File: config.mk
export PLATFORM = asap7
export DESIGN_NAME = ram_sequencer
export DESIGN_NICKNAME = d
export VERILOG_FILES = /design/src/rtl/ram_sequencer_pkg.sv /design/src/rtl/ram_sequencer_strobe_timer.sv /design/src/rtl/ram_sequencer.sv
export SDC_FILE = /design/constraint.sdc
export NUM_CORES = 1
export LEC_CHECK = 0
export BUFFER_PORTS_ARGS = -buffer_cell BUFx2_ASAP7_75t_R
export CAP_MARGIN = 15
export CORE_MARGIN = 1
export CORE_UTILIZATION = 57
export CORNER = BC
export CTS_BUF_LIST = BUFx2_ASAP7_75t_R
export DETAILED_ROUTE_END_ITERATION = 8
export GPL_TIMING_DRIVEN = 0
export PLACE_DENSITY = 0.95
export SLEW_MARGIN = 25
export SYNTH_ARGS = -nofsm -noshare
export SYNTH_HDL_FRONTEND = slang
export SYNTH_SLANG_ARGS = --single-unit
export TNS_END_PERCENT = 20
File: constraint.sdc
# times in ps, capacitances in fF
create_clock -name clk -period 400 [get_ports clk]
set_input_delay 120 -clock clk [delete_from_list [all_inputs] [get_ports clk]]
set_output_delay 120 -clock clk [all_outputs]
set_load 0.5 [all_outputs]
File: src/rtl/ram_sequencer_pkg.sv
// ram_sequencer_pkg: shared state encoding and default RAM geometry for the sequencer
package ram_sequencer_pkg;
    localparam int ADDR_WIDTH_DEF = 4;
    localparam int DATA_WIDTH_DEF = 8;
    localparam int RAM_DEPTH = 2 ** ADDR_WIDTH_DEF;
    typedef enum logic [2:0] {IDLE, W_SETUP, W_STROBE, W_HOLD, W_VERIFY, R_EN, R_CAP} state_e;
endpackage

File: src/rtl/ram_sequencer_strobe_timer.sv
// ram_strobe_timer: loadable down-counter timing the write-enable strobe width
module ram_strobe_timer
    import ram_sequencer_pkg::*;
#(
    parameter int WE_CYCLES = 1
) (
    input  logic clk,
    input  logic rst,
    input  logic load,
    input  logic en,
    output logic done
);
    logic [2:0] cnt_q, cnt_d;
    always_comb cnt_d = load ? 3'(WE_CYCLES - 1) : (en && cnt_q != 3'd0) ? cnt_q - 3'd1 : cnt_q;
    always_ff @(posedge clk) begin
        if (rst) cnt_q <= '0;
        else cnt_q <= cnt_d;
    end
    assign done = cnt_q == 3'd0;
endmodule

File: src/rtl/ram_sequencer.sv
// ram_sequencer: arbitrates and phases writes/reads to an active-low RAM with read-back verify
module ram_sequencer
    import ram_sequencer_pkg::*;
#(
    parameter int ADDR_WIDTH  = ADDR_WIDTH_DEF,
    parameter int DATA_WIDTH  = DATA_WIDTH_DEF,
    parameter int WE_CYCLES   = 1,
    parameter bit INVERT_READ = 1'b1
) (
    input  logic                  clk,
    input  logic                  rst,
    input  logic                  prog_mode,
    input  logic                  prog_valid,
    output logic                  prog_ready,
    input  logic [ADDR_WIDTH-1:0] prog_addr,
    input  logic [DATA_WIDTH-1:0] prog_data,
    output logic [ADDR_WIDTH:0]   prog_count,
    output logic                  verify_err,
    input  logic                  cpu_write,
    input  logic                  cpu_read,
    input  logic [ADDR_WIDTH-1:0] cpu_addr,
    input  logic [DATA_WIDTH-1:0] cpu_wdata,
    output logic                  cpu_busy,
    output logic [DATA_WIDTH-1:0] cpu_rdata,
    output logic                  cpu_rvalid,
    output logic [ADDR_WIDTH-1:0] mem_address,
    output logic [DATA_WIDTH-1:0] mem_data,
    output logic                  mem_we_n,
    output logic                  mem_oe_n,
    input  logic [DATA_WIDTH-1:0] mem_q
);
    state_e                state_q, state_d;
    logic [ADDR_WIDTH-1:0] addr_q, addr_d;
    logic [DATA_WIDTH-1:0] data_q, data_d, rdata_q, rdata_d, q_true;
    logic [ADDR_WIDTH:0]   count_q, count_d;
    logic                  prog_op_q, prog_op_d, rvalid_q, rvalid_d, err_q, err_d, pm_q, strobe_done;

    ram_strobe_timer #(.WE_CYCLES(WE_CYCLES)) u_timer (
        .clk  (clk),
        .rst  (rst),
        .load (state_q == W_SETUP),
        .en   (state_q == W_STROBE),
        .done (strobe_done)
    );

    assign q_true = INVERT_READ ? ~mem_q : mem_q;

    always_comb begin
        state_d   = state_q;
        addr_d    = addr_q;
        data_d    = data_q;
        prog_op_d = prog_op_q;
        rdata_d   = rdata_q;
        rvalid_d  = 1'b0;
        count_d   = count_q;
        err_d     = err_q;
        case (state_q)
            IDLE: begin
                if (prog_mode) begin
                    if (prog_valid) begin
                        addr_d    = prog_addr;
                        data_d    = prog_data;
                        prog_op_d = 1'b1;
                        state_d   = W_SETUP;
                    end
                end else if (cpu_write) begin
                    addr_d    = cpu_addr;
                    data_d    = cpu_wdata;
                    prog_op_d = 1'b0;
                    state_d   = W_SETUP;
                end else if (cpu_read) begin
                    addr_d    = cpu_addr;
                    prog_op_d = 1'b0;
                    state_d   = R_EN;
                end
            end
            W_SETUP:  state_d = W_STROBE;
            W_STROBE: state_d = strobe_done ? W_HOLD : W_STROBE;
            W_HOLD:   state_d = W_VERIFY;
            W_VERIFY: begin
                if (prog_op_q) begin
                    count_d = count_q + (ADDR_WIDTH + 1)'(1);
                    err_d   = err_q | (q_true != data_q);
                end
                state_d = IDLE;
            end
            R_EN:     state_d = R_CAP;
            R_CAP: begin
                rdata_d  = q_true;
                rvalid_d = 1'b1;
                state_d  = IDLE;
            end
            default:  state_d = IDLE;
        endcase
        // entering programming mode starts a fresh session
        if (prog_mode && !pm_q) begin
            count_d = '0;
            err_d   = 1'b0;
        end
    end

    always_ff @(posedge clk) begin
        if (rst) begin
            state_q   <= IDLE;
            addr_q    <= '0;
            data_q    <= '0;
            prog_op_q <= 1'b0;
            rdata_q   <= '0;
            rvalid_q  <= 1'b0;
            count_q   <= '0;
            err_q     <= 1'b0;
            pm_q      <= 1'b0;
        end else begin
            state_q   <= state_d;
            addr_q    <= addr_d;
            data_q    <= data_d;
            prog_op_q <= prog_op_d;
            rdata_q   <= rdata_d;
            rvalid_q  <= rvalid_d;
            count_q   <= count_d;
            err_q     <= err_d;
            pm_q      <= prog_mode;
        end
    end

    assign prog_ready  = (state_q == IDLE) && prog_mode && !rst;
    assign cpu_busy    = state_q != IDLE;
    assign cpu_rdata   = rdata_q;
    assign cpu_rvalid  = rvalid_q;
    assign prog_count  = count_q;
    assign verify_err  = err_q;
    assign mem_address = addr_q;
    assign mem_data    = data_q;
    assign mem_we_n    = state_q != W_STROBE;
    assign mem_oe_n    = !(state_q inside {R_EN, R_CAP, W_VERIFY});
endmodule

==> impl_metrics.py, run 1 <==
metrics = {
    "outcome": {
        "status": "complete, no violations",
    },
    "synthesis": {
        "synthXorXnorAreaFrac_pct": 6.16,
        "synth_area_per_cell_um2": 0.125,
        "synthCells": 211,
        "syn-num-nets": 249,
        "synth_comb_area_leader": "compound AO/OA/AOI/OAI gates",
        "synth_fa_ha_area_share_pct": 0,
        "synth.top_cell.area_share_pct": 38.8,
        "async_reset_ff_share_pct": 0,
        "ys_seq_elements": 35,
        "synth_warnings": 1,
        "seq_area_frac_synth_pct": 38.8,
        "synth-simple-area-share_pct": 21.6,
        "yosysTopAreaCell": "DFFHQNx1",
        "synth_area_leaders": "DFFHQNx1 (39%), OA211x2 (10%), AO21x1 (7.7%)",
        "syn-cell-area_um2": 26.3,
        "synth_compound_area_share_pct": 23.7,
        "synth_top_flop_cell": "DFFHQNx1",
        "synthDistinctLibCells": 25,
    },
    "global_routing": {
        "grt_pass1_vias": 2083,
        "grt_pass1_wl_um": 862,
        "grt.total_usage_pct": 8.68,
        "grt-ovfl-total": 0,
        "grt_max_degree": 13,
    },
    "detailed_routing": {
        "vias": 2073,
        "drt_first_iter_violations": 27,
        "viasPerCell": 6.19,
        "route.m4.wl_um": 64,
        "drcViolationCount": 0,
        "wl_m3_um": 245,
        "wl_m2_um": 170,
        "wl_um": 510,
        "drt-wirelength-per-cell_um": 1.52,
        "dr.pass1.iters": 2,
        "ant_nets": 0,
    },
    "place": {
        "gp_congestion": 0.505,
        "port-buffer-count": 68,
        "dp_slack_ps": 58.6,
        "dp_hpwl_um": 433,
    },
    "layout": {
        "drive_gt1_share_pct": 51.9,
        "regArea_um2": 10.2,
        "fillers": 226,
        "fin_util_pct": 76.0,
        "finalNetCount": 324,
        "multiInputGateArea_um2": 13.5,
        "antenna_cells": 0,
        "area_growth_pct": 26.5,
    },
    "critical_path": {
        "endpoint_kind": "output pin",
        "rr_startpoint": "state_q[1]",
        "required_ps": 280,
        "arrival_ps": 223,
        "crit_fanout": 10,
        "worstSetupStartpointType": "primary input",
        "reg2reg_slack_ps": 234,
        "crit_type": "in -> out",
        "cp-startpoint": "rst",
    },
    "clock_tree": {
        "cts_tree": "done",
        "cts_max_path_buffers": 2,
        "postCtsResizedCells": 0,
        "cts.sinks": 35,
        "ctsHoldBuffers": 0,
        "cts_buffers": 5,
        "clk_pin_slew_ps": 27,
        "htreeDepth": 2,
        "clock-root-buffer": "BUFx2",
        "postCtsSetupBuffers": 0,
        "clk_latency_ps": 39,
    },
    "floorplan": {
        "core_um2": 43.7,
        "io_pins": 69,
        "dieHeight_um": 8.79,
        "fp-row-count": 24,
        "die_w_um": 8.79,
        "die-area_um2": 77.3,
        "start_util_pct": 60.1,
    },
    "timing": {
        "setup_slack_ps": 57.5,
        "rsz0062_at_grt": "false",
        "max_slew.worst_pin.slew_ps": 55.4,
        "skew_ps": 3.30,
        "finalSetupViolCount": 0,
        "final.setup.tns_ps": 0,
        "hold_violations": 0,
        "min_period_ps": 343,
        "max-slew-margin-rel_pct": 82.7,
        "period_share_pct": 85.6,
        "holdWs_ps": 39.8,
        "fmax_mhz": 2920,
        "finalMaxSlewViolations": 0,
    },
    "power": {
        "leakage_nw": 21.6,
        "total_power_uw": 355,
        "ir_drop_uv": 2380,
        "powerDensity_mw_per_mm2": 10700,
    },
    "run": {
        "cap_violations": 0,
    },
    "min_path": {
        "min-delay-start": "verify_err",
        "min_path_type": "reg -> reg",
    },
}
==> cells in the final DEF (no fill, tap or decap), drive strengths merged <==
cell type   n
NAND2      17
DFFHQN     35
OA211      23
AND3        7
AOI221      1
INV        39
AOI21       4
BUF        83
XNOR2      10
NOR2        2
AND2       17
OA21        2
OAI22       1
OAI21       3
OR3         5
AND4        3
AOI211      1
AO21       23
OR2        10
OR5         1
==> sequential cells by signal (all words and copies together) (netlist names) <==
signal	flops
u_timer.cnt_q	3
cpu_rvalid	1
cpu_rdata	8
mem_address	4
verify_err	1
state_q	3
mem_data	8
pm_q	1
prog_count	5
prog_op_q	1
==> synth_stat cells (2+ instances only) <==
| cell | instances |
|---|---|
| AND2x2 | 17 |
| AND3x1 | 6 |
| AND4x1 | 3 |
| AO21x1 | 23 |
| AOI21x1 | 4 |
| BUFx2 | 5 |
| BUFx3 | 2 |
| BUFx6f | 3 |
| DFFHQNx1 | 35 |
| INVx1 | 36 |
| NAND2x1 | 16 |
| NOR2x1 | 2 |
| OA211x2 | 23 |
| OA21x2 | 2 |
| OAI21x1 | 3 |
| OR2x2 | 10 |
| OR3x1 | 5 |
| XNOR2x2 | 9 |
==> cell families after synthesis <==
kind of cell	count (synthesis)
and+or+nand+nor	62
AOI/OAI and AO/OA	58
buffers and inverters	46
DFF	35
xor gates and xnor gates	10
==> worst max-delay path, cell delays in order <==
cell and delay, ps:
BUFx2 15, INVx1 22, BUFx2 29, AND3x1 20
BUFx2 13
==> through the flow <==
step	instances	area, µm²
3_3_place_gp	327	32.6
4_1_cts	335	33.2
2_1_floorplan	211	26.3
3_5_place_dp	327	32.6
6_report	335	33.2
5_1_grt	335	33.2
==> power breakdown <==
group / total, mW / switching, mW / internal (mW) / leakage, nW
clock network: 0.0704 / 0.0491 / 0.0214 / 0.381
logic: 0.124 / 0.0530 / 0.0714 / 15.5
registers: 0.160 / 0.00800 / 0.152 / 5.72
==> per-layer routing <==
layer	GRT usage, %	part of all wire (%)
M4	4.99	13
M5	3.65	5.7
M3	17.4	48
M7	0	0
M6	0	0
M2	16.5	33
==> worst paths after layout <==
path,end,cells past startpoint
min reg2reg,verify_err,1
max,prog_ready,5
min,verify_err,1
max reg2reg,mem_address[2],4
==> area by class of cell <==
cell class | count | share of cell area, %
Buffer | 10 | 2.94
Tap cell | 48 | 4.21
Sequential cell | 35 | 30.7
Clock inverter | 3 | 0.702
Multi-Input combinational cell | 130 | 40.7
Clock buffer | 5 | 1.10
Inverter | 36 | 4.74
Timing Repair Buffer | 68 | 14.9
Note: power is estimated with default switching activity, not from simulation.
==> run 2, diff against run 1 <==
--- a/config.mk
+++ b/config.mk
@@ -7,2 +7,3 @@
 export LEC_CHECK = 0
+export ABC_CLOCK_PERIOD_IN_PS = 400
 export BUFFER_PORTS_ARGS = -buffer_cell BUFx2_ASAP7_75t_R
@@ -12,3 +13,3 @@
 export CORNER = BC
-export CTS_BUF_LIST = BUFx2_ASAP7_75t_R
+export CTS_BUF_LIST = BUFx8_ASAP7_75t_R
 export DETAILED_ROUTE_END_ITERATION = 8
==> constraint.sdc (replaced) <==
# times in ps, capacitances in fF
create_clock -name clk -period 400 [get_ports clk]
set_input_delay 40 -clock clk [delete_from_list [all_inputs] [get_ports clk]]
set_output_delay 40 -clock clk [all_outputs]
set_load 0.5 [all_outputs]
==> impl_metrics.py, run 2 (same netlist as run 1, synthesis figures left out) <==
metrics = {
    "power": {
        "powerDensity_mw_per_mm2": 11800,
        "p_comb_share_pct": 31.4,
        "p_int_uw": 285,
        "net-switching-power_uw": 113,
        "leakage_nw": 22.2,
        "power_frac_clock_pct": 28.2,
        "netSwitchingFraction_pct": 28.4,
        "ir_drop_uv": 2580,
        "power_frac_seq_pct": 40.5,
    },
    "detailed_routing": {
        "vias": 2104,
        "viasPerCell": 6.28,
        "ant_nets": 0,
        "wl_um": 527,
        "drcViolationCount": 0,
        "drt_first_iter_violations": 32,
        "dr.pass1.iters": 2,
        "drt-wirelength-per-cell_um": 1.57,
    },
    "critical_path": {
        "endpoint_kind": "output pin",
        "critPathSlowestCell": "DFFHQNx1",
        "worstSetupStartpointType": "flip-flop",
        "critPathMostFrequentCell": "BUFx2",
        "max_stage_delay_ps": 52,
        "path_cells": "AND3x4 > BUFx2 > AND3x1 > BUFx2",
        "reg2reg_slack_ps": 235,
        "crit_fanout": 10,
        "required_ps": 360,
        "crit_type": "reg -> out",
        "crit_family": "flip-flops",
        "path_buf_inv": 2,
        "arrival_ps": 177,
    },
    "min_path": {
        "min_path_type": "in -> reg",
    },
    "timing": {
        "finalSetupViolCount": 0,
        "skew_ps": 2.67,
        "min_period_ps": 217,
        "period_share_pct": 54.2,
        "max-slew-margin-rel_pct": 82.5,
        "finalMaxSlewViolations": 0,
        "hold_violations": 0,
        "rsz0062_at_grt": "false",
        "final.setup.tns_ps": 0,
        "fmax_mhz": 4620,
        "max_slew.worst_pin.slew_ps": 56.1,
    },
    "clock_tree": {
        "cts_buffers": 5,
        "clock-root-buffer": "BUFx8",
        "cts_max_path_buffers": 2,
        "clk_pin_slew_ps": 12,
        "postCtsResizedCells": 0,
        "postCtsSetupBuffers": 0,
        "htreeDepth": 2,
        "ctsHoldBuffers": 0,
        "cts_tree": "done",
        "cts.sinks": 35,
        "clk_latency_ps": 37,
    },
    "layout": {
        "final_cell_mix": "BUFx2 (73), INVx1 (36), DFFHQNx1 (35)",
        "drive_gt1_share_pct": 51.9,
        "area_growth_pct": 28.4,
        "fin_util_pct": 77.2,
        "layout_commonest_cell": "BUFx2",
        "stdcell_count": 335,
        "finalNetCount": 324,
        "antenna_cells": 0,
    },
    "place": {
        "dp_hpwl_um": 433,
        "dp_cells": 327,
        "gp_congestion": 0.505,
        "port-buffer-count": 68,
    },
    "global_routing": {
        "grt-ovfl-total": 0,
        "grt_pass1_wl_um": 882,
        "grt_pass1_vias": 2096,
        "grt.total_usage_pct": 9.00,
        "grt_max_degree": 13,
    },
    "floorplan": {
        "die-area_um2": 77.3,
        "start_util_pct": 60.1,
        "core_um2": 43.7,
        "die_w_um": 8.79,
        "io_pins": 69,
        "dieHeight_um": 8.79,
        "fp-row-count": 24,
    },
    "outcome": {
        "status": "complete, no violations",
    },
    "run": {
        "cap_violations": 0,
    },
}
-- run 2: changes by cell type in the layout (fill, tap and decap cells not counted) --
cell,delta
BUFx8,+5
BUFx2,-5
-- run 2: area by class of cell --
| class | instances | area, µm² |
|---|---|---|
| inverter | 36 | 1.57 |
| clock buffer | 5 | 0.875 |
| clock inverter | 3 | 0.233 |
| buffer | 10 | 0.977 |
| timing repair buffer | 68 | 4.96 |
| fill | 224 | 9.99 |
| multi-input combinational | 130 | 13.5 |
| tap | 48 | 1.40 |
| sequential | 35 | 10.2 |
-- run 2: worst paths after layout --
kind	startpoint	to	cells after the start
setup / recovery	state_q[1]	prog_ready	4
hold / removal	rst	verify_err	2
setup reg to reg	state_q[1]	cpu_rdata[1]	6
hold reg to reg	verify_err	verify_err	1
-- run 2: per-stage QoR --
stage,setup slack (ps),power [mW],area (µm²),hold slack (ps)
6_report,183,0.398,33.8,14.6
5_1_grt,180,0.409,33.8,14.8
3_5_place_dp,219,0.290,32.6,39.1
2_1_floorplan,238,0.258,26.3,36.7
4_1_cts,185,0.400,33.8,15.1
3_3_place_gp,220,0.288,32.6,38.7
-- run 2: power by group through the flow --
stage	clock network, mW	registers, mW	logic (mW)
2_1_floorplan	0	0.164	0.0934
3_3_place_gp	0	0.165	0.123
3_5_place_dp	0	0.165	0.125
4_1_cts	0.113	0.161	0.125
5_1_grt	0.117	0.162	0.131
6_report	0.112	0.161	0.125
-- run 2: metal layers --
layer,vias up,GRT usage (%),wire [µm]
M1,841,-,-
M2,1079,17.1,176
M4,38,5.04,66
M6,0,0,0
M5,0,4.21,33
M3,146,17.8,251
M7,-,0,0
==> run 3, diff against run 2 <==
Settings changed: ABC_AREA set to 1, ABC_CLOCK_PERIOD_IN_PS 400 to 215, CORE_UTILIZATION 57 to 53.
Clock period 400 ps to 215 ps, I/O delays scaled along.
==> impl_metrics.py, run 3 <==
metrics = {
    "outcome": {
        "status": "finished with violations",
        "violations": "negative hold slack",
    },
    "clock_tree": {
        "clk_latency_ps": 36,
        "cts.sinks": 35,
        "clock-root-buffer": "BUFx8",
        "clk_pin_slew_ps": 12,
        "cts_buffers": 5,
        "cts_max_path_buffers": 2,
        "postCtsSetupBuffers": 0,
        "postCtsResizedCells": 0,
        "cts_tree": "done",
        "htreeDepth": 2,
    },
    "detailed_routing": {
        "ant_nets": 0,
        "drcViolationCount": 0,
        "route.m4.wl_um": 58,
        "drt-wirelength-per-cell_um": 1.45,
        "wl_m3_um": 246,
        "wl_m2_um": 182,
        "wl_um": 512,
        "drt_first_iter_violations": 17,
        "viasPerCell": 5.62,
        "dr.pass1.iters": 4,
        "vias": 1983,
    },
    "global_routing": {
        "grt-ovfl-total": 0,
        "grt_max_degree": 12,
        "grt_pass1_vias": 2023,
        "grt_pass1_wl_um": 875,
        "grt.total_usage_pct": 8.02,
    },
    "place": {
        "port-buffer-count": 68,
        "gp_congestion": 0.527,
        "dpl_cell_area_um2": 33.8,
        "dp_hpwl_um": 427,
    },
    "layout": {
        "fin_util_pct": 70.3,
        "drive_gt1_share_pct": 39.9,
        "final_area_um2": 35.2,
        "fillers": 258,
        "finalNetCount": 338,
        "final_cell_mix": "BUFx2 (73), INVx1 (43), DFFHQNx1 (35)",
        "antenna_cells": 0,
        "area_growth_pct": 28.5,
        "layout_commonest_cell": "BUFx2",
    },
    "synthesis": {
        "synth_top_flop_cell": "DFFHQNx1",
        "synthCells": 223,
        "synth_area_leaders": "DFFHQNx1 (37%), AOI21x1 (12%), AO21x1 (7.0%)",
        "ys_seq_elements": 35,
        "synth_area_per_cell_um2": 0.123,
        "syn-cell-area_um2": 27.4,
        "async_reset_ff_share_pct": 0,
        "synth_warnings": 1,
        "synth.most_common_cell": "INVx1",
        "synthDistinctLibCells": 24,
        "seq_area_frac_synth_pct": 37.3,
        "netlist_top_cells_count": "INVx1 (43), DFFHQNx1 (35), AOI21x1 (29), AO21x1 (22), NAND2x1 (17)",
        "syn-num-nets": 261,
        "yosysTopAreaCell": "DFFHQNx1",
        "synth.top_cell.area_share_pct": 37.3,
    },
    "timing": {
        "final.setup.tns_ps": 0,
        "fmax_mhz": 5500,
        "hold_violations": 3,
        "period_share_pct": 84.6,
        "finalMaxSlewViolations": 0,
        "finalSetupViolCount": 0,
        "skew_ps": 1.69,
        "min_period_ps": 182,
        "max_slew.worst_pin.slew_ps": 41.6,
        "rsz0062_at_grt": "false",
        "max-slew-margin-rel_pct": 87.0,
        "holdWs_ps": -0.494,
    },
    "critical_path": {
        "crit_fanout": 5,
        "path_buf_inv": 2,
        "crit_type": "reg -> out",
        "path_cells": "INVx1 > NAND2x1 > BUFx2",
        "worstSetupStartpointType": "flip-flop",
        "crit_family": "flip-flops",
        "endpoint_kind": "output pin",
        "max_stage_delay_ps": 52,
        "arrival_ps": 160,
        "required_ps": 194,
        "critPathSlowestCell": "DFFHQNx1",
    },
    "floorplan": {
        "dieHeight_um": 9.19,
        "die_w_um": 9.19,
        "die-area_um2": 84.4,
        "fp-row-count": 26,
        "io_pins": 69,
        "core_um2": 50.0,
        "start_util_pct": 54.7,
    },
    "power": {
        "powerDensity_mw_per_mm2": 22200,
        "leakage_nw": 21.0,
        "total_power_uw": 780,
        "ir_drop_uv": 5060,
    },
    "run": {
        "cap_violations": 0,
    },
    "min_path": {
        "min_path_type": "in -> reg",
    },
}
[run 3: final cells by class]
type	count	area [µm²]	share of cell area (%)
buffer	6	0.889	2.53
clock buffer	6	1.05	2.99
clock inverter	2	0.131	0.373
inverter	46	2.10	5.97
multi-input combinational	136	14.2	40.3
sequential	35	10.2	29.0
tap	52	1.52	4.31
timing repair buffer	70	5.10	14.5
[run 3: metal layers]
| layer | global-route usage [%] | vias up | share of wire, % |
|---|---|---|---|
| M1 | - | 855 | - |
| M2 | 14.7 | 990 | 36 |
| M3 | 16.3 | 100 | 48 |
| M4 | 5.12 | 38 | 11 |
| M5 | 3.15 | 0 | 5.1 |
| M6 | 0 | 0 | 0 |
| M7 | 0 | - | 0 |
[run 3: logic make-up (layout without fill, tap and decap cells)]
logic type	Yosys count	count (layout)	synth area share, %
XOR/XNOR	8	8	4.69
flip-flops	35	35	37.3
AND/OR/NAND/NOR	56	56	18.9
buffers and inverters	52	130	10.9
AO/OA/AOI/OAI	72	72	28.2
[run 3: repair_timing]
item / 4_1_cts / 5_1_grt
hold buffers: 2 / 0
setup endpoints to repair: 0 / 0
hold endpoints to repair: 2 / 0
[run 3: stage by stage]
stage | worst slack (ps) | cells
floorplan | 48.2 | 223
global placement | 38.9 | 343
detailed placement | 36.6 | 343
CTS | 33.5 | 353
global route | 26.6 | 353
finish | 33.2 | 353
[run 3: worst min-delay path, cell delays in order]
cell and delay (ps):
BUFx2 11, AOI21x1 9, AOI21x1 6
[run 3: path summary, 6_finish.rpt]
check / from / to / slack, ps / depth (start not counted)
min: cpu_addr[1] / mem_address[1] / -0.5 / 3
min reg2reg: cpu_rdata[7] / cpu_rdata[7] / 36 / 1
max: state_q[1] / mem_we_n / 33 / 3
max reg2reg: state_q[1] / prog_count[1] / 40 / 7
[run 3: power breakdown]
| part | leakage (nW) | internal [mW] | switching [mW] | total [mW] |
|---|---|---|---|---|
| Sequential | 5.71 | 0.291 | 0.0253 | 0.316 |
| Combinational | 14.3 | 0.121 | 0.122 | 0.243 |
| Clock | 0.995 | 0.130 | 0.0913 | 0.221 |
| Total | 21.0 | 0.542 | 0.238 | 0.780 |
